<file path="src/rtl/multicycle_ctrl.sv">
// ============================================================================
// Module      : multicycle_ctrl
// Description : Multicycle FETCH/DECODE/EXEC/WB control unit for a small RV32
//               subset (ADD, SUB, ADDI, BNE, LUI).
//               Optional macro ILLEGAL_TRAP_EN: illegal instructions halt
//               the core instead of executing as NOP.
// Revision    : 1.0 - initial release
// ============================================================================
`default_nettype none

module multicycle_ctrl #(
    parameter logic [31:0] RESET_PC = 32'h0000_0000
) (
    input  logic        clk,
    input  logic        rst_n,
    output logic        imem_req,
    output logic [31:0] imem_addr,
    input  logic        imem_ack,
    input  logic [31:0] imem_rdata,
    output logic [31:0] pc,
    output logic [31:0] ir,
    output logic [31:0] imm,
    output logic [1:0]  alu_op,
    output logic        alu_src_imm,
    input  logic        alu_zero,
    output logic        rf_we,
    output logic        retire,
    output logic [31:0] instret,
    output logic        illegal
);

    localparam logic [2:0] C_ST_FETCH  = 3'd0;
    localparam logic [2:0] C_ST_DECODE = 3'd1;
    localparam logic [2:0] C_ST_EXEC   = 3'd2;
    localparam logic [2:0] C_ST_WB     = 3'd3;
`ifdef ILLEGAL_TRAP_EN
    localparam logic [2:0] C_ST_HALT   = 3'd4;
`endif

    localparam logic [4:0] C_OPC_OP     = 5'b01100;
    localparam logic [4:0] C_OPC_OPIMM  = 5'b00100;
    localparam logic [4:0] C_OPC_BRANCH = 5'b11000;
    localparam logic [4:0] C_OPC_LUI    = 5'b01101;

    localparam logic [1:0] C_ALU_ADD    = 2'd0;
    localparam logic [1:0] C_ALU_SUB    = 2'd1;
    localparam logic [1:0] C_ALU_PASS_B = 2'd2;

    logic [2:0]  r_state;
    logic [2:0]  w_next_state;
    logic [31:0] r_pc;
    logic [31:0] r_ir;
    logic [31:0] r_instret;
    logic [31:0] w_pc_next;

    logic w_is_add;
    logic w_is_sub;
    logic w_is_addi;
    logic w_is_bne;
    logic w_is_lui;
    logic w_legal;
    logic w_rd_nonzero;

    // ------------------------------------------------------------------
    // Instruction classification; ir is stable from DECODE through WB,
    // so these decodes are valid in every post-fetch state.
    // ------------------------------------------------------------------
    always_comb begin
        w_is_add  = (r_ir[1:0] == 2'b11) && (r_ir[6:2] == C_OPC_OP)
                    && (r_ir[14:12] == 3'b000) && (r_ir[31:25] == 7'b0000000);
        w_is_sub  = (r_ir[1:0] == 2'b11) && (r_ir[6:2] == C_OPC_OP)
                    && (r_ir[14:12] == 3'b000) && (r_ir[31:25] == 7'b0100000);
        w_is_addi = (r_ir[1:0] == 2'b11) && (r_ir[6:2] == C_OPC_OPIMM)
                    && (r_ir[14:12] == 3'b000);
        w_is_bne  = (r_ir[1:0] == 2'b11) && (r_ir[6:2] == C_OPC_BRANCH)
                    && (r_ir[14:12] == 3'b001);
        w_is_lui  = (r_ir[1:0] == 2'b11) && (r_ir[6:2] == C_OPC_LUI);
        w_legal   = w_is_add || w_is_sub || w_is_addi || w_is_bne || w_is_lui;
        w_rd_nonzero = (r_ir[11:7] != 5'd0);
    end

    always_comb begin
        imm = 32'd0;
        if (w_is_addi) begin
            imm = {{20{r_ir[31]}}, r_ir[31:20]};
        end else if (w_is_bne) begin
            imm = {{19{r_ir[31]}}, r_ir[31], r_ir[7], r_ir[30:25], r_ir[11:8], 1'b0};
        end else if (w_is_lui) begin
            imm = {r_ir[31:12], 12'd0};
        end
    end

    always_comb begin
        alu_op      = C_ALU_ADD;
        alu_src_imm = 1'b0;
        if (w_is_sub || w_is_bne) begin
            alu_op = C_ALU_SUB;
        end else if (w_is_addi) begin
            alu_src_imm = 1'b1;
        end else if (w_is_lui) begin
            alu_op      = C_ALU_PASS_B;
            alu_src_imm = 1'b1;
        end
    end

    // ------------------------------------------------------------------
    // FSM: state register
    // ------------------------------------------------------------------
    always_ff @(posedge clk) begin
        if (!rst_n) begin
            r_state <= C_ST_FETCH;
        end else begin
            r_state <= w_next_state;
        end
    end

    // ------------------------------------------------------------------
    // FSM: next-state logic
    // ------------------------------------------------------------------
    always_comb begin
        w_next_state = r_state;
        case (r_state)
            C_ST_FETCH: begin
                if (imem_ack) begin
                    w_next_state = C_ST_DECODE;
                end
            end
            C_ST_DECODE: begin
`ifdef ILLEGAL_TRAP_EN
                w_next_state = w_legal ? C_ST_EXEC : C_ST_HALT;
`else
                w_next_state = C_ST_EXEC;
`endif
            end
            C_ST_EXEC: begin
                // Branches and NOP'd illegal words complete here; the rest write back
                if (w_is_bne || !w_legal) begin
                    w_next_state = C_ST_FETCH;
                end else begin
                    w_next_state = C_ST_WB;
                end
            end
            C_ST_WB: begin
                w_next_state = C_ST_FETCH;
            end
`ifdef ILLEGAL_TRAP_EN
            C_ST_HALT: begin
                w_next_state = C_ST_HALT;
            end
`endif
            default: begin
                w_next_state = C_ST_FETCH;
            end
        endcase
    end

    // ------------------------------------------------------------------
    // FSM: outputs, all strobes gated by reset
    // ------------------------------------------------------------------
    always_comb begin
        imem_req = 1'b0;
        rf_we    = 1'b0;
        retire   = 1'b0;
        if (rst_n) begin
            case (r_state)
                C_ST_FETCH: begin
                    imem_req = 1'b1;
                end
                C_ST_EXEC: begin
                    retire = w_is_bne || !w_legal;
                end
                C_ST_WB: begin
                    rf_we  = w_rd_nonzero;
                    retire = 1'b1;
                end
                default: begin
                    imem_req = 1'b0;
                end
            endcase
        end
    end

    // The pc moves exactly when an instruction retires
    always_comb begin
        w_pc_next = r_pc + 32'd4;
        if ((r_state == C_ST_EXEC) && w_is_bne && !alu_zero) begin
            w_pc_next = r_pc + imm;
        end
    end

    always_ff @(posedge clk) begin
        if (!rst_n) begin
            r_pc      <= RESET_PC;
            r_ir      <= 32'd0;
            r_instret <= 32'd0;
        end else begin
            if ((r_state == C_ST_FETCH) && imem_ack) begin
                r_ir <= imem_rdata;
            end
            if (retire) begin
                r_pc      <= w_pc_next;
                r_instret <= r_instret + 32'd1;
            end
        end
    end

`ifdef ILLEGAL_TRAP_EN
    logic r_illegal;

    always_ff @(posedge clk) begin
        if (!rst_n) begin
            r_illegal <= 1'b0;
        end else if ((r_state == C_ST_DECODE) && !w_legal) begin
            r_illegal <= 1'b1;
        end
    end

    assign illegal = r_illegal;
`else
    assign illegal = 1'b0;
`endif

    assign pc        = r_pc;
    assign imem_addr = r_pc;
    assign ir        = r_ir;
    assign instret   = r_instret;

endmodule

`default_nettype wire

</file>
<file path="config.mk">
export PLATFORM = asap7
export DESIGN_NAME = multicycle_ctrl
export DESIGN_NICKNAME = d
export VERILOG_FILES = /design/src/rtl/multicycle_ctrl.sv
export SDC_FILE = /design/constraint.sdc
export NUM_CORES = 1
export LEC_CHECK = 0
export BUFFER_PORTS_ARGS = -buffer_cell BUFx3_ASAP7_75t_R
export CORE_MARGIN = 1
export CORE_UTILIZATION = 55
export CORNER = WC
export CTS_CLUSTER_DIAMETER = 50
export DETAILED_ROUTE_END_ITERATION = 7
export PLACE_DENSITY_LB_ADDON = 0.1
export SYNTH_ARGS = -nofsm -noshare
export SYNTH_HDL_FRONTEND = slang
export SYNTH_SLANG_ARGS = --single-unit
</file>
<file path="constraint.sdc">
# times in ps, capacitances in fF
create_clock -name clk -period 2610 [get_ports clk]
set_input_delay 261 -clock clk [delete_from_list [all_inputs] [get_ports clk]]
set_output_delay 261 -clock clk [all_outputs]
set_load 1 [all_outputs]
</file>
==> results of run 1 <==
-- cells by family after synthesis --
family | count (synthesis) | share of synthesized area
AO/OA/AOI/OAI | 307 | 0.2699
other | 1 | 0.0003356
XOR/XNOR | 68 | 0.08368
AND/OR/NAND/NOR | 390 | 0.2752
adder cells (fa/ha/maj) | 18 | 0.01812
flip-flops | 98 | 0.2193
buffers and inverters | 294 | 0.1335
-- final timing paths --
kind | start | to | slack [ps] | cells after the start
worst min-delay path | imem_addr[31] | imem_addr[31] | 91 | 1
worst max register to register | imem_addr[2] | imem_addr[31] | 1631 | 12
worst max-delay path | ir[5] | imm[17] | 1609 | 8
worst min register to register | imem_addr[31] | imem_addr[31] | 91 | 1
-- state kept, by name, summed over array words and instances, names as in the netlist --
| name | flops |
|---|---|
| imem_addr | 32 |
| instret | 32 |
| r_state | 2 |
| ir | 32 |
-- per-layer routing --
metal | GRT usage | share of wire
M7 | 0 | 0
M6 | 0 | 0
M5 | 0.02685 | 0.031
M4 | 0.04424 | 0.13
M3 | 0.2613 | 0.49
M2 | 0.2947 | 0.36
-- power groups by stage --
stage	Combinational [mW]	Clock, mW	Sequential, mW
2_1_floorplan	0.0165	0	0.0401
5_1_grt	0.0200	0.0262	0.0404
4_1_cts	0.0192	0.0253	0.0402
3_3_place_gp	0.0192	0	0.0417
3_5_place_dp	0.0192	0	0.0417
6_report	0.0192	0.0250	0.0402
-- through the flow --
step / setup WS (ps) / hold WS, ps
floorplan: 1717 / 83.68
global route: 1581 / 94.03
global placement: 1634 / 86.33
CTS: 1615 / 91.37
finish: 1609 / 90.71
detailed placement: 1622 / 91.38
-- cell type report --
type,instances,area (µm²)
fillers,1345,88.18
tie cells,1,0.04374
well taps,112,3.266
flip-flops and latches,98,28.58
inverters,139,6.109
repair buffers,212,18.43
clock inverters,6,1.589
clock buffers,10,1.356
multi-input cells,783,84.33
-- worst max-delay path, cell delays in order (launching register included) --
cell and delay (ps):
DFFHQNx1 146, INVx1 62, AND5x1 121, AO32x1 76, BUFx2 84, NAND2x1 54, OA21x2 46, INVx1 16
BUFx3 25
-- cells in the final DEF, fill, tap and decap left out, types with 5 or more instances in the layout --
cell type	count
BUFx3	201
INVx1	137
DFFHQNx1	98
AO21x1	77
OR3x1	72
OR2x2	67
XNOR2x2	63
OA211x2	62
OA21x2	62
AND2x2	57
NAND2x1	55
AND3x1	44
OR4x1	36
OAI21x1	30
NOR2x1	24
MAJx2	18
AO32x1	14
AOI21x1	12
OR5x1	12
BUFx2	10
AND5x1	9
OA33x2	9
AO221x1	9
BUFx4	9
AND4x1	7
AOI22x1	5
NAND3x1	5
AO22x1	5
XOR2x2	5
==> metrics.txt, run 1 <==
status=finished clean; Final TNS setup=0 ps; Finished Core Util=0.6197; Die W=17.39 µm; worst hold-check path type=reg2reg; Crit Path Class=reg2out; syn_area_per_cell=0.1108 µm²; P per Cell Area=588.1 nW/µm²; Resized cells post-CTS=0; Clock power frac=0.296; CTS Buf Count=9; Initial Utilization=0.5621; Tot Pwr=0.08450 mW; starting DRC count in detailed routing=297; Yosys cell types=39; VDD IR max=0.2699 mV; Core Area=231.9 µm²; CTS tree=done; first-pass GRT wire length=5.047 mm; Leak=2233 nW; Via density=8.104; Placed Instance Area=140.8 µm²; post-DR wirelength/cell=2.463 µm; FFs w/ async S/R, synth=0; Final Non-Filler Cells=1361; DR DRC count=0; YS warnings=1; Final setup violation count=0; cell-internal power=0.05595 mW; Area Overhead vs Synth=10.26%; routed length on M3=1.635 mm; grt ovf=0; Comb pwr share=0.227; min Tclk post-route=1001 ps; Tightest Pin Transition=201.4 ps; Main synth FF type=DFFHQNx1; CTS clk-pin slew, worst paths=52 ps; P_sw=0.02632 mW; Critical Path AT=740 ps; GRT Overall Usage=0.1291; fin nets=1280; M4 WL=419 µm; vias in the first global route=9738; DRT M2 WL=1.193 mm; io pins=203; post-synthesis instance total=1176; area leader, netlist=DFFHQNx1; placed cell count=1345; I/O Buffers=201; GP Congestion=0.6213; pin count of the biggest net entering global routing=57; RSZ-0062 raised after global routing=no; Clock Tree Buf Depth=2; final worst path period share=0.3836; Slew HR=0.3707; FP Rows=56; ANT cells=0; Fin. Hold Viols=0; post-synth top area share=0.2193; top cells by count, synth=BUFx2 (155), INVx1 (138), DFFHQNx1 (98); worst skew pair latency=105 ps; Initial DRT Pass Iterations=4; Worst Clk Skew=9.078 ps; Die H=17.39 µm; share of post-route cells with drive strength above 1=0.4708; fmax=998.7 MHz; Final HPWL DP=2.563 mm; # Post-CTS Setup Buffers=0; Switching Fraction=0.3114; Die ar.=302.5 µm²; type of origin of the critical path=register; Clock Sinks=98; register bit total from synthesis=98; Detail Route Antenna Nets=0; Critical Path RT=2349 ps; Max Cap Viol=0; Sequential Power Share=0.476; ranking of synthesized cells by area=DFFHQNx1 (22%), BUFx2 (8.7%), XNOR2x2 (7.8%); CTS Hold Bufs=0; syn nets=1212; htree depth=3; Crit. End Element=primary output; Mapped Area=130.3 µm²; critical path peak fanout=19; root buffer cell=BUFx4; Routed WL=3.352 mm; total number of vias=11030; final slew viol count=0; most numerous cell in the Yosys netlist=BUFx2; Design Area, Final=143.7 µm²; register area share after synthesis=0.2193
No activity file was read; power rests on OpenSTA's default activity.
==> inputs of run 2 (changes only) <==
--- a/config.mk
+++ b/config.mk
@@ -7,7 +7,7 @@
 export LEC_CHECK = 0
 export BUFFER_PORTS_ARGS = -buffer_cell BUFx3_ASAP7_75t_R
 export CORE_MARGIN = 1
-export CORE_UTILIZATION = 55
+export CORE_UTILIZATION = 52
 export CORNER = WC
 export CTS_CLUSTER_DIAMETER = 50
 export DETAILED_ROUTE_END_ITERATION = 7
==> constraint.sdc (replaced) <==
# times in ps, capacitances in fF
create_clock -name clk -period 890 [get_ports clk]
set_input_delay 89 -clock clk [delete_from_list [all_inputs] [get_ports clk]]
set_output_delay 89 -clock clk [all_outputs]
set_load 1 [all_outputs]
==> run 2 against run 1 <==
  * Utilization is 2.6 points lower
  * Routed wire length is 3.9% higher
  * Count of clock-buffer cells in the layout stayed put
  * Critical path type is now reg2reg
==> metrics.txt, run 2 (synthesis results as in run 1) <==
fmax=1150 MHz; DRT M2 WL=1.304 mm (+9.3%); final slew viol count=0 (unchanged); Tot Pwr=0.2436 mW (+190%); Slowest-stage cell, CP=OR5x2; Initial DRT Pass Iterations=4 (unchanged); post-DR wirelength/cell=2.480 µm (+0.70%); Crit Path Class=reg2reg; root buffer cell=BUFx4; critical path peak fanout=9 (-10); Max Cap Viol=0 (unchanged); Final Non-Filler Cells=1404 (+3.2%); Worst Setup Slack, final=20.33 ps (-1588 ps); Placed Instance Area=143.9 µm² (+2.2%); Area Overhead vs Synth=12.51%; Crit. End Element=register; share of post-route cells with drive strength above 1=0.4884 (+0.01758); Routed WL=3.482 mm (+3.9%); Final TNS setup=0 ps (unchanged); Leak=2303 nW (+3.1%); Die W=17.83 µm (+2.5%); min Tclk post-route=869.7 ps; final worst path period share=0.9772; DR DRC count=0 (unchanged); commonest non-fill, non-tap cells in the layout=BUFx3 (208), INVx1 (137), DFFHQNx1 (97), AO21x1 (77), OR3x1 (72); fin nets=1319 (+3.0%); GRT Overall Usage=0.1276 (-0.001515); type of origin of the critical path=register; # Post-CTS Setup Buffers=0 (unchanged); Crit path top cell by count=OR4x1; Clock Sinks=98 (unchanged); CP peak stage delay=115 ps (-31 ps); ANT cells=0 (unchanged); Resized cells post-CTS=0 (unchanged); CTS Buf Count=9 (unchanged); io pins=203 (unchanged); CP cell instances=INVx1, OR5x2, BUFx2, OR4x1, AO21x1, NAND3x1, AO32x1, AOI221x1, OA211x2, OAI21x1, AND3x1, OR4x1, AND4x1; Finished Core Util=0.5938 (-0.02589); htree depth=3 (unchanged); VDD IR max=1.071 mV (+300%); Worst Clk Skew=9.196 ps (+0.1178 ps); P per Cell Area=1661 nW/µm² (+180%); most common cell after layout, fill and taps aside=BUFx3; RSZ-0062 raised after global routing=no; pin count of the biggest net entering global routing=92 (+61%); Final HPWL DP=2.713 mm (+5.9%); Slew HR=0.2509 (-0.1198); grt ovf=0 (unchanged); Hold WS=58.18 ps (-32.53 ps); CTS clk-pin slew, worst paths=53 ps (about the same); Die ar.=317.9 µm² (+5.1%); pre-CTS setup slack=29.60 ps (-1592 ps); placed cell count=1388 (+3.2%); total number of vias=11160 (+1.2%); Clock Tree Buf Depth=2 (unchanged); Critical Path AT=950 ps (+209 ps); worst hold-check path type=in2reg; Top Metal Used=M6; vias in the first global route=10010 (+2.8%); CTS Hold Bufs=0 (unchanged); GP Congestion=0.6180 (-0.53%); Core Area=246.9 µm² (+6.5%); Die H=17.83 µm (+2.5%); Detail Route Antenna Nets=0 (unchanged); Critical Path RT=970 ps (-1379 ps); routed length on M3=1.705 mm (+4.3%); I/O Buffers=201 (unchanged); worst skew pair latency=103 ps (-2 ps); first-pass GRT wire length=5.251 mm (+4.0%); starting DRC count in detailed routing=286 (-3.7%); Via density=7.950 (-1.9%); FP Rows=58 (+3.6%); status=finished clean; CTS tree=done; Fin. Hold Viols=0 (unchanged); Initial Utilization=0.5278 (-0.03425); Design Area, Final=146.6 µm² (+2.0%); M4 WL=373 µm (-11%); Tightest Pin Transition=239.7 ps (+38.33 ps); Final setup violation count=0 (unchanged)
[run 2: final cells by class]
type                       count  area (µm²)
tap                          116       3.383
clock inverter                 6       1.327
clock buffer                  10       1.356
sequential                    98       28.59
fill                        1455       100.3
multi-input combinational    783       84.35
inverter                     139       6.109
tie                            1     0.04374
timing repair buffer         251       21.48
[run 2: power breakdown]
part           internal [mW]  switching [mW]  total (mW)
combinational         0.0278          0.0270      0.0568
clock                 0.0281          0.0434      0.0715
sequential             0.109         0.00624       0.115
total                  0.165          0.0766       0.244
[run 2: metal layers]
layer / up-vias / GRT usage
M7: - / 0
M3: 815 / 0.2621
M4: 134 / 0.04044
M1: 4222 / -
M6: 0 / 0
M5: 2 / 0.02413
M2: 5989 / 0.2926
[run 2: critical path, delay by kind of cell (launching register included)]
kind                   cells  cell delay [ps]
AOI/OAI and AO/OA          5              268
buffers and inverters      2              106
DFF                        1              111
and+or+nand+nor            6              358
[run 2: path summary, 6_finish.rpt]
check / cells after the start / end / slack (ps) / start
hold reg to reg: 1 / imem_addr[31] / 86 / imem_addr[31]
hold / removal: 3 / ir[7] / 58 / imem_rdata[7]
setup reg to reg: 13 / imem_addr[20] / 20 / ir[12]
setup / recovery: 13 / imem_addr[20] / 20 / ir[12]
==> inputs of run 3 (changes only) <==
--- a/config.mk
+++ b/config.mk
@@ -11,7 +11,7 @@
 export CORNER = WC
 export CTS_CLUSTER_DIAMETER = 50
 export DETAILED_ROUTE_END_ITERATION = 7
-export PLACE_DENSITY_LB_ADDON = 0.1
+export PLACE_DENSITY = 0.8
 export SYNTH_ARGS = -nofsm -noshare
 export SYNTH_HDL_FRONTEND = slang
 export SYNTH_SLANG_ARGS = --single-unit
==> run 3 against run 2 <==
  * Non-clock buffer count down 7
  * Fmax decreased by 0.36%
  * Setup slack worse by 3.1 ps
  * Critical path depth is 1 lower
  * Via count grew 1.4%
  * Die area stayed put
  * Sequential share of layout area about the same
  * Clock power about the same
  * Final cell count fell by 0.50%
  * Register-to-register slack worse by 3 ps
  * Total power is 0.18% lower
  * Critical path type unchanged
==> metrics.txt, run 3 (synthesis results as in run 1) <==
M4 WL=442 µm (+18%); Placed Instance Area=143.4 µm² (-0.39%); critical path peak fanout=11 (+2); FP Rows=58 (unchanged); Via density=8.100 (+1.9%); starting DRC count in detailed routing=416 (+45%); Tot Pwr=0.2431 mW (-0.18%); Hold WS=57.85 ps (-0.3324 ps); P_sw=0.07640 mW (-0.25%); Clock power frac=0.294 (about the same); Clock Tree Buf Depth=2 (unchanged); Routed WL=3.435 mm (-1.3%); fin nets=1312 (-0.53%); I/O Buffers=201 (unchanged); RSZ-0062 raised after global routing=no; Crit path top cell by count=OA211x2; placed cell count=1381 (-0.50%); Critical Path AT=976 ps (+26 ps); grt ovf=0 (unchanged); Die W=17.83 µm (unchanged); CTS Hold Bufs=0 (unchanged); Comb pwr share=0.232 (about the same); share of post-route cells with drive strength above 1=0.4848 (-0.003577); type of origin of the critical path=register; GP Congestion=0.6204 (+0.39%); Slowest-stage cell, CP=DFFHQNx1; Detail Route Antenna Nets=0 (unchanged); CTS clk-pin slew, worst paths=52 ps (about the same); VDD IR max=0.8582 mV (-20%); P per Cell Area=1662 nW/µm² (about the same); total number of vias=11320 (+1.4%); routed length on M3=1.673 mm (-1.9%); first-pass GRT wire length=5.184 mm (-1.3%); Area Overhead vs Synth=12.25%; CTS tree=done; Resized cells post-CTS=0 (unchanged); Clock Sinks=98 (unchanged); Fin. Hold Viols=0 (unchanged); final worst path period share=0.9807 (+0.003537); Leak=2289 nW (-0.61%); Final HPWL DP=2.714 mm (about the same); Final setup violation count=0 (unchanged); Slew HR=0.3367 (+0.08575); htree depth=3 (unchanged); CTS Buf Count=9 (unchanged); final slew viol count=0 (unchanged); worst skew pair latency=104 ps (about the same); Die ar.=317.9 µm² (unchanged); Core Area=246.9 µm² (unchanged); DRT M2 WL=1.189 mm (-8.8%); commonest non-fill, non-tap cells in the layout=BUFx3 (206), INVx1 (136), DFFHQNx1 (98), AO21x1 (77), OR3x1 (72); GRT Overall Usage=0.1259 (-0.001744); Worst Clk Skew=8.659 ps (-0.5371 ps); CP cell instances=OR3x1, OR4x1, OA33x2, OA211x2, OR4x1, OA211x2, AO22x1, AO21x1, AND3x1, OR5x1, OA211x2, AO221x1; Final Non-Filler Cells=1397 (-0.50%); min Tclk post-route=872.8 ps (+3.148 ps); io pins=203 (unchanged); Switching Fraction=0.3142 (about the same); Die H=17.83 µm (unchanged); Final TNS setup=0 ps (unchanged); Max Cap Viol=0 (unchanged); Critical Path RT=993 ps (+23 ps); Crit. End Element=register; Crit Path Class=reg2reg; post-DR wirelength/cell=2.459 µm (-0.86%); Sequential Power Share=0.474 (about the same); fmax=1146 MHz (-0.36%); cell-internal power=0.1644 mW (-0.14%); CP peak stage delay=126 ps (+11 ps); root buffer cell=BUFx4; Design Area, Final=146.3 µm² (-0.23%); Tightest Pin Transition=212.3 ps (-27.44 ps); worst hold-check path type=in2reg; vias in the first global route=10050 (+0.47%); DR DRC count=0 (unchanged); ANT cells=0 (unchanged); status=finished clean; # Post-CTS Setup Buffers=0 (unchanged); pin count of the biggest net entering global routing=92 (unchanged); Initial Utilization=0.5278 (unchanged); Initial DRT Pass Iterations=4 (unchanged); Finished Core Util=0.5925 (-0.001358); most common cell after layout, fill and taps aside=BUFx3; pre-CTS setup slack=30.36 ps (+0.7586 ps); Worst Setup Slack, final=17.18 ps (-3.148 ps)
## run 3: power by group through the flow
stage / Clock (mW) / Combinational (mW) / Sequential (mW)
after detailed placement: 0 / 0.0561 / 0.120
after CTS: 0.0717 / 0.0562 / 0.115
final: 0.0714 / 0.0564 / 0.115
after global routing: 0.0749 / 0.0588 / 0.116
after global placement: 0 / 0.0558 / 0.119
after floorplan: 0 / 0.0453 / 0.117
## run 3: cell type report
class | count | area (µm²)
repair buffers | 244 | 20.91
tie cells | 1 | 0.04374
flip-flops and latches | 98 | 28.58
clock buffers | 10 | 1.356
well taps | 116 | 3.383
multi-input cells | 783 | 84.33
clock inverters | 6 | 1.575
fillers | 1310 | 100.6
inverters | 139 | 6.124
## run 3: critical path, delay by kind of cell (launching register included)
family	cells	cell delay [ps]
and+or+nand+nor	5	334
AOI/OAI and AO/OA	7	410
DFF	1	126
## run 3: final timing paths
kind | start | to | slack (ps) | depth (start not counted)
worst max-delay path | ir[2] | imem_addr[27] | 17 | 12
worst min-delay path | imem_rdata[19] | ir[19] | 58 | 3
worst max register to register | ir[2] | imem_addr[27] | 17 | 12
worst min register to register | imem_addr[31] | imem_addr[31] | 89 | 1
## run 3: routing by layer
layer / vias up / track usage / share of wire
M1: 4208 / - / -
M2: 6017 / 0.2895 / 0.35
M3: 927 / 0.2552 / 0.49
M4: 164 / 0.03446 / 0.13
M5: 0 / 0.03284 / 0.038
M6: 0 / 0 / 0
M7: - / 0.0003527 / 0
